[src/rtl/imem_pkg.sv]
// imem_pkg: shared constants and types for the instruction-memory arbiter
// Contents: NOP_INSN reset value for fetch data, response-owner codes, FSM state type.
package imem_pkg;
    localparam logic [31:0] NOP_INSN = 32'h0000_0013;
    localparam logic [1:0] OWN_NONE = 2'd0;
    localparam logic [1:0] OWN_F = 2'd1;
    localparam logic [1:0] OWN_L = 2'd2;
    typedef enum logic {ST_BOOT, ST_RUN} state_t;
endpackage

[src/rtl/imem_starve_ctr.sv]
// imem_starve_ctr: 4-bit saturating count of loader wins while fetch waits
// Ports: clk, reset (async, active-high), clr_i (clear, dominant), inc_i (count up),
//        at_limit_o (count has reached LIMIT).
module imem_starve_ctr #(
    parameter int unsigned LIMIT = 4
) (
    input  logic clk,
    input  logic reset,
    input  logic clr_i,
    input  logic inc_i,
    output logic at_limit_o
);
    logic [3:0] cnt_q, cnt_d;
    assign at_limit_o = cnt_q == 4'(LIMIT);
    always_comb cnt_d = clr_i ? 4'd0 : (inc_i && !at_limit_o) ? cnt_q + 4'd1 : cnt_q;
    always_ff @(posedge clk or posedge reset) begin
        if (reset) cnt_q <= '0;
        else cnt_q <= cnt_d;
    end
endmodule

[src/rtl/imem_arbiter.sv]
// imem_arbiter: shares a single-ported instruction memory between fetch and loader
// Ports: clk, reset (async, active-high)
//        f_*  fetch port (read-only): req/addr in, gnt/rvalid/rdata out
//        l_*  loader/debug port (read/write): req/we/addr/wdata in, gnt/rvalid/rdata out
//        boot_done  pulse releasing fetch from BOOT; booting high while in BOOT
//        mem_*  memory side: en/we/addr(word)/wdata out, rdata in (1-cycle latency)
//        f_stall_cnt  only when IMEM_ARB_STATS_EN is defined: saturating stalled-fetch cycles
module imem_arbiter
    import imem_pkg::*;
#(
    parameter int unsigned ADDR_W = 32,
    parameter int unsigned DATA_W = 32,
    parameter int unsigned STARVE_LIMIT = 4,
    parameter bit BOOT_WAIT = 1'b1
) (
    input  logic              clk,
    input  logic              reset,
    input  logic              f_req,
    input  logic [ADDR_W-1:0] f_addr,
    output logic              f_gnt,
    output logic              f_rvalid,
    output logic [DATA_W-1:0] f_rdata,
    input  logic              l_req,
    input  logic              l_we,
    input  logic [ADDR_W-1:0] l_addr,
    input  logic [DATA_W-1:0] l_wdata,
    output logic              l_gnt,
    output logic              l_rvalid,
    output logic [DATA_W-1:0] l_rdata,
    input  logic              boot_done,
    output logic              mem_en,
    output logic              mem_we,
    output logic [ADDR_W-3:0] mem_addr,
    output logic [DATA_W-1:0] mem_wdata,
    input  logic [DATA_W-1:0] mem_rdata,
    output logic              booting
`ifdef IMEM_ARB_STATS_EN
    ,
    output logic [31:0]       f_stall_cnt
`endif
);
    state_t state_q, state_d;
    logic [1:0] own_q, own_d;
    logic [DATA_W-1:0] f_rdata_q, f_rdata_d, l_rdata_q, l_rdata_d;
    logic run, at_limit, starve;
    logic unused_addr_bits;
    assign unused_addr_bits = ^{f_addr[1:0], l_addr[1:0]};
    assign run = state_q == ST_RUN;
    assign booting = !run;
    // Fetch overrides the loader only once it has lost STARVE_LIMIT times in a row.
    assign starve = run && at_limit && f_req;
    assign f_gnt = (run && f_req && !l_req) || starve;
    assign l_gnt = l_req && !starve;
    assign mem_en = f_gnt || l_gnt;
    assign mem_we = l_gnt && l_we;
    assign mem_addr = f_gnt ? f_addr[ADDR_W-1:2] : l_addr[ADDR_W-1:2];
    assign mem_wdata = l_wdata;
    imem_starve_ctr #(.LIMIT(STARVE_LIMIT)) u_starve (
        .clk        (clk),
        .reset      (reset),
        .clr_i      (f_gnt || !f_req),
        .inc_i      (l_gnt && f_req && run),
        .at_limit_o (at_limit)
    );
    // Read data is steered straight from memory in the response cycle and
    // captured so it stays visible until that requester's next response.
    assign f_rvalid = own_q == OWN_F;
    assign l_rvalid = own_q == OWN_L;
    assign f_rdata = f_rvalid ? mem_rdata : f_rdata_q;
    assign l_rdata = l_rvalid ? mem_rdata : l_rdata_q;
    always_comb begin
        state_d = (state_q == ST_BOOT && boot_done) ? ST_RUN : state_q;
        own_d = f_gnt ? OWN_F : (l_gnt && !l_we) ? OWN_L : OWN_NONE;
        f_rdata_d = f_rvalid ? mem_rdata : f_rdata_q;
        l_rdata_d = l_rvalid ? mem_rdata : l_rdata_q;
    end
    always_ff @(posedge clk or posedge reset) begin
        if (reset) begin
            state_q <= BOOT_WAIT ? ST_BOOT : ST_RUN;
            own_q <= OWN_NONE;
            f_rdata_q <= DATA_W'(NOP_INSN);
            l_rdata_q <= '0;
        end else begin
            state_q <= state_d;
            own_q <= own_d;
            f_rdata_q <= f_rdata_d;
            l_rdata_q <= l_rdata_d;
        end
    end
`ifdef IMEM_ARB_STATS_EN
    logic [31:0] stall_q, stall_d;
    assign f_stall_cnt = stall_q;
    always_comb stall_d = (f_req && !f_gnt && stall_q != '1) ? stall_q + 32'd1 : stall_q;
    always_ff @(posedge clk or posedge reset) begin
        if (reset) stall_q <= '0;
        else stall_q <= stall_d;
    end
`endif
endmodule

[config.mk]
export PLATFORM = ihp-sg13g2
export DESIGN_NAME = imem_arbiter
export DESIGN_NICKNAME = d
export VERILOG_FILES = /design/src/rtl/imem_pkg.sv /design/src/rtl/imem_starve_ctr.sv /design/src/rtl/imem_arbiter.sv
export SDC_FILE = /design/constraint.sdc
export NUM_CORES = 1
export LEC_CHECK = 0
export BUFFER_PORTS_ARGS = -buffer_cell sg13g2_buf_2
export CELL_PAD_IN_SITES_DETAIL_PLACEMENT = 0
export CELL_PAD_IN_SITES_GLOBAL_PLACEMENT = 1
export CORE_AREA = 35 35 173 176
export DETAILED_ROUTE_END_ITERATION = 7
export DIE_AREA = 0 0 208 211
export GPL_TIMING_DRIVEN = 0
export MAX_ROUTING_LAYER = Metal4
export PLACE_DENSITY_LB_ADDON = 0.05
export SLEW_MARGIN = 20
export SYNTH_ARGS = -nofsm -noshare
export SYNTH_HDL_FRONTEND = slang
export SYNTH_HIERARCHICAL = 1
export SYNTH_SLANG_ARGS = --single-unit
[constraint.sdc]
create_clock -name clk -period 2.4 [get_ports clk]
set_input_delay 0.48 -clock clk [delete_from_list [all_inputs] [get_ports clk]]
set_output_delay 0.48 -clock clk [all_outputs]
set_load 0.05 [all_outputs]
==> results_dict.tcl, run 1 <==
set metrics [dict create \
    yosysWarnings 4 \
    switching_share_pct 27.7 \
    dp_hpwl_um 20000 \
    drv_fanout 1 \
    numClockSinks 71 \
    postSynthAreaPerCell_um2 23.7 \
    max_freq_mhz 446 \
    failed_checks "fanout limit" \
    slew_violations 0 \
    grt_setup_unrepaired "no" \
    clk_path_buf_depth 2 \
    rows 36 \
    path_clk_slew_ps 30 \
    overflow 0 \
    tap_cells 0 \
    grt_pass1_vias 3132 \
    critical_path.max_stage_delay_ps 210 \
    root_buffer "buf_4" \
    cts_htree_levels 4 \
    io_pins 267 \
    cts_tree "built" \
    hold_viol_final 0 \
    vias_per_cell 5.18 \
    routed_wl_um 22700 \
    end_kind "primary output" \
    clk-insertion-delay-late_ps 330 \
    filler_cell_count 1092 \
    finalCritPeriodShare_pct 93.4 \
    areaGrowthSynthToFinish_pct 44.9 \
    die_w_um 208 \
    setup_violations 0 \
    cts_made_buffers 17 \
    cp.required_ps 1920 \
    routed-wl-metal3_um 11300 \
    switchingPower_w 0.00102 \
    intPower_w 0.00267 \
    io_buffers 230 \
    pwr-share-seq_pct 50.1 \
    fin_cells 530 \
    p_clk_share_pct 22.8 \
    ys_ff_latch 71 \
    netlist_instances 252 \
    wl_metal4_um 135 \
    multi_input_area_um2 2020 \
    syn_nets 386 \
    p_leak_nw 701 \
    fin_tns_setup_ps 0 \
    cp_top_family "buffers and inverters" \
    fin_area_um2 8670 \
    yosys.cell_types.count 24 \
    drc 0 \
    status "complete, but fails checks" \
    diodes 0 \
    initial_core_util_pct 31.9 \
    synth_top_cell_area_share_pct 58.1 \
    combPwrFrac_pct 27.1 \
    synth_area_um2 5980 \
    post_dp_cell_area_um2 8230 \
    tightest_slew_ps 295 \
    gp_congestion 0.847 \
    synthTopCellsByArea "dfrbpq_1, mux2_1, buf_1" \
    nets 657 \
    post_drt_wl_per_cell_um 42.7 \
    core_area_um2 18700 \
    die-area_um2 43900 \
    antenna_found_initial 0 \
    fp.dieH_um 211 \
    path_cells "nor2_1, nand2_1, nor2_1, nor2b_2, nor2_2, buf_8, buf_1, buf_2, mux2_1, buf_2" \
    cts_setup_buffers 0 \
    reg2reg_slack_ps 1130 \
    grt_max_degree 17 \
    hold_path_class "in -> reg" \
    drt_first_pass_iters 4 \
    track_usage_pct 9.33 \
    layout_commonest_cell "buf_2" \
    postCtsHoldBufs 0 \
    ant_nets 0 \
    grt_pass1_wl_um 30100 \
    peakVddDrop_v 0.00696 \
    slew_headroom_pct 88.2 \
    cp-start-kind "flop" \
    crit_buf_inv 4 \
    worstSetupPathType "reg -> out" \
    cts_resized 0 \
    max_cap_viol_count 0 \
    drive_gt1_share_pct 49.6 \
    dp_cells 504 \
    yosysTopAreaCell "dfrbpq_1" \
    fin_worst_skew_ps 13.2 \
    crit_slowest_cell "dfrbpq_1" \
    wl_metal2_um 11200 \
    vias 2744 \
    crit_fanout 8 \
    drt_iter0_markers 122 \
    p_per_area_nw_per_um2 426 \
    final_cell_mix "buf_2, mux2_1, dfrbpq_1, buf_1, buf_8" \
    worstPathArrival_ps 1760 \
    ys_seq_area_share_pct 58.1 \
    period_needed_ps 2240 \
    regArea_um2 3480 \
]
-- cells by family after synthesis --
| group | synth area share (%) |
|---|---|
| simple gates | 5.13 |
| flops | 58.1 |
| buf+inv | 8.01 |
| mux | 27.6 |
| compound gates | 0.364 |
| xor+xnor | 0.728 |
-- path summary, 6_finish.rpt --
kind,start,endpoint,cells past startpoint
setup / recovery,u_starve/cnt_q[1],mem_addr[25],10
hold / removal,l_we,own_q[1],2
min in group asynchronous,reset,u_starve/cnt_q[1],2
setup reg to reg,own_q[1],f_rdata_q[24],6
max in group asynchronous,reset,f_rdata_q[11],6
hold reg to reg,f_rdata_q[0],f_rdata_q[0],2
-- cells in the mapped netlist --
cell,count
or2_1,1
xor2_1,3
dfrbpq_1,71
buf_1,32
nor2_2,1
nand4_1,1
and2_1,2
nor2b_1,4
nor3_1,2
a21o_1,1
mux2_1,90
and3_1,1
nand2_2,1
o21ai_1,1
buf_8,6
buf_2,1
buf_4,4
nor2b_2,1
mux2_2,1
nor2_1,8
nand2_1,5
nand3_1,2
nand2b_1,6
inv_1,7
-- cell type report --
cell class	instances	share of cell area, %
repair buffers	252	25.9
flip-flops and latches	71	40.1
clock buffers	17	4.52
inverters	7	0.439
multi-input cells	131	23.4
clock inverters	9	0.565
plain buffers	43	5.08
-- power groups by stage --
stage               registers [W]  clock network (W)  logic, W
finish                    0.00185           0.000843   0.00100
CTS                       0.00185           0.000863   0.00103
floorplan                 0.00186                  0  0.000676
detailed placement        0.00187                  0   0.00102
global route              0.00186           0.000915   0.00106
global placement          0.00187                  0   0.00101
-- registers in the layout, indices dropped and copies added, names as in the netlist --
| name | flops |
|---|---|
| own_q | 2 |
| u_starve/cnt_q | 4 |
| l_rdata_q | 32 |
| run | 1 |
| f_rdata_q | 32 |
-- stage by stage --
step | total power (W) | hold WS [ps] | setup slack, ps | util [%]
final | 0.00369 | 281 | 158 | 46.3
after global routing | 0.00384 | 275 | 3.67 | 46.3
after CTS | 0.00374 | 270 | 26.1 | 46.2
after detailed placement | 0.00289 | 286 | 288 | 43.9
after global placement | 0.00288 | 283 | 22.3 | 43.0
after floorplan | 0.00253 | 270 | 541 | -
-- layer usage --
metal / up-vias / track usage (%) / share of wire [%]
Metal3: 26 / 12.2 / 50
Metal2: 1288 / 15.1 / 49
Metal4: 0 / 0.0490 / 0.60
Metal5: - / - / 0
Metal1: 1430 / - / -
(Power assumes the default switching activity.)
==> run 2, diff against run 1 <==
- SYNTH_HIERARCHICAL: 1 -> not set
==> run 2 against run 1 <==
Compared with the run above: via count down 0.77%; highest routed layer unchanged; non-clock buffer count up 1; critical path depth fell by 3; clock-buffer cell count did not move; final area rose by 0.19%; synthesized area up 0.30%; maximum frequency increased by 9.3%; synthesized cell count increased by 1.6%; the run still ends with fanout limit unresolved; largest power group unchanged; first-iteration DRC count fell by 25%; clock skew fell by 7.2 ps; power up 0.27%; largest cell class unchanged.
==> results_dict.tcl, run 2 <==
set metrics [dict create \
    max_cap_viol_count 0 \
    vias_per_cell 5.10 \
    finalCritPeriodShare_pct 85.4 \
    tap_cells 0 \
    drt_first_pass_iters 4 \
    drt_iter0_markers 91 \
    reg_top3 "f_rdata_q: 32 flops, l_rdata_q: 32 flops, u_starve.cnt_q: 4 flops" \
    cts_made_buffers 17 \
    period_needed_ps 2050 \
    synthFlopType "dfrbpq_1" \
    tightest_slew_ps 264 \
    cts_tree "built" \
    hold_viol_final 0 \
    cts_htree_levels 4 \
    peakVddDrop_v 0.00693 \
    die-area_um2 43900 \
    path_clk_slew_ps 30 \
    yosysTopAreaCell "dfrbpq_1" \
    nets 661 \
    crit_fanout 8 \
    areaGrowthSynthToFinish_pct 44.8 \
    post_dp_cell_area_um2 8250 \
    slew_headroom_pct 89.5 \
    p_leak_nw 697 \
    grt_max_degree 17 \
    grt_setup_unrepaired "no" \
    layout_commonest_cell "buf_2" \
    setup_violations 0 \
    grt_pass1_vias 3145 \
    io_pins 267 \
    status "complete, but fails checks" \
    routed_wl_um 23100 \
    synth_top_cell_area_share_pct 58.0 \
    rows 36 \
    p_per_area_nw_per_um2 426 \
    grt_pass1_wl_um 30400 \
    postSynthAreaPerCell_um2 23.4 \
    fin_area_um2 8690 \
    final_cell_mix "buf_2, mux2_1, dfrbpq_1, buf_1, inv_1" \
    pre_cts_ws_ps 377 \
    reg2reg_slack_ps 1190 \
    hold_path_class "in -> reg" \
    diodes 0 \
    cts_setup_buffers 0 \
    filler_cell_count 1104 \
    dp_hpwl_um 20300 \
    slew_violations 0 \
    die_w_um 208 \
    ys_seq_area_share_pct 58.0 \
    drv_fanout 1 \
    yosysWarnings 1 \
    fin_ws_ps 350 \
    synthTopCellsByCount "mux2_1, dfrbpq_1, buf_1, nor2_1, inv_1" \
    cp.required_ps 1920 \
    gp_congestion 0.880 \
    overflow 0 \
    drive_gt1_share_pct 49.3 \
    synth_area_um2 6000 \
    cp-start-kind "flop" \
    clk-insertion-delay-late_ps 330 \
    ys_ff_latch 71 \
    worstPathArrival_ps 1570 \
    fp.dieH_um 211 \
    ant_nets 0 \
    max_freq_mhz 488 \
    worstSetupPathType "reg -> out" \
    syn_nets 390 \
    failed_checks "fanout limit" \
    antenna_found_initial 0 \
    yosys.cell_types.count 23 \
    power_w 0.00370 \
    postCtsHoldBufs 0 \
    initial_core_util_pct 32.0 \
    synthTopCellsByArea "dfrbpq_1, mux2_1, buf_1" \
    cts_resized 0 \
    vias 2723 \
    track_usage_pct 9.49 \
    clk_path_buf_depth 2 \
    fin_worst_skew_ps 6.04 \
    end_kind "primary output" \
    core_area_um2 18700 \
    netlist_instances 256 \
    io_buffers 230 \
    drc 0 \
    numClockSinks 71 \
    synth_most_common_cell "mux2_1" \
    root_buffer "buf_4" \
    post_drt_wl_per_cell_um 43.3 \
]
[run 2: cell count changes in the layout (fill, tap and decap cells not counted), sizes merged, moves of 2 or more]
cell / delta
nor4: +2
xor2: -3
inv: +5
a21oi: +5
nor2b: -4
o21ai: +3
[run 2: final timing paths]
path / startpoint / to / cells past startpoint
min in group asynchronous: reset / l_rdata_q[26] / 3
max reg2reg: own_q[1] / f_rdata_q[21] / 6
min reg2reg: f_rdata_q[4] / f_rdata_q[4] / 2
max: own_q[1] / f_rdata[17] / 7
max in group asynchronous: reset / l_rdata_q[23] / 5
min: l_we / own_q[1] / 2
[run 2: critical path, cell delays in order (launching register included)]
cell and delay (ps):
dfrbpq_1 180, nand2b_1 70, buf_2 80, buf_1 160, buf_2 150, buf_1 230, mux2_1 230, buf_2 150
[run 2: logic make-up (layout without fill, tap and decap cells)]
kind of cell / Yosys count / in the layout / synth area share [%]
AND/OR/NAND/NOR: 28 / 28 / 4.14
multiplexers: 91 / 91 / 27.5
flip-flops: 71 / 71 / 58.0
buffers and inverters: 56 / 334 / 8.83
AO/OA/AOI/OAI: 10 / 10 / 1.54
[run 2: per-layer routing]
metal	up-vias	routed length, µm	global-route usage [%]
Metal3	8	13200	14.2
Metal2	1260	9840	13.1
Metal1	1455	-	-
Metal4	0	73	0.0588
Metal5	-	0	-
[run 2: cell type report]
cell class              count  area (µm²)  area share (%)
flip-flops and latches     71        3480            40.0
repair buffers            252        2250            25.9
clock buffers              17         392            4.51
inverters                  12        76.2           0.877
clock inverters             9        49.0           0.564
multi-input cells         129        1990            22.9
plain buffers              44         454            5.22
[run 2: where the power goes]
group | switching [W] | total (W) | internal (W)
Combinational | 0.000673 | 0.00101 | 0.000334
Clock | 0.000331 | 0.000844 | 0.000513
Sequential | 0.0000307 | 0.00185 | 0.00182
[run 2: through the flow]
stage,setup TNS (ps),hold WS (ps),cells,util [%]
after floorplan,0,277,256,-
after global placement,-4020,293,486,43.1
after detailed placement,0,294,508,44.0
after CTS,0,278,534,46.3
after global routing,0,276,534,46.3
final,0,288,534,46.3
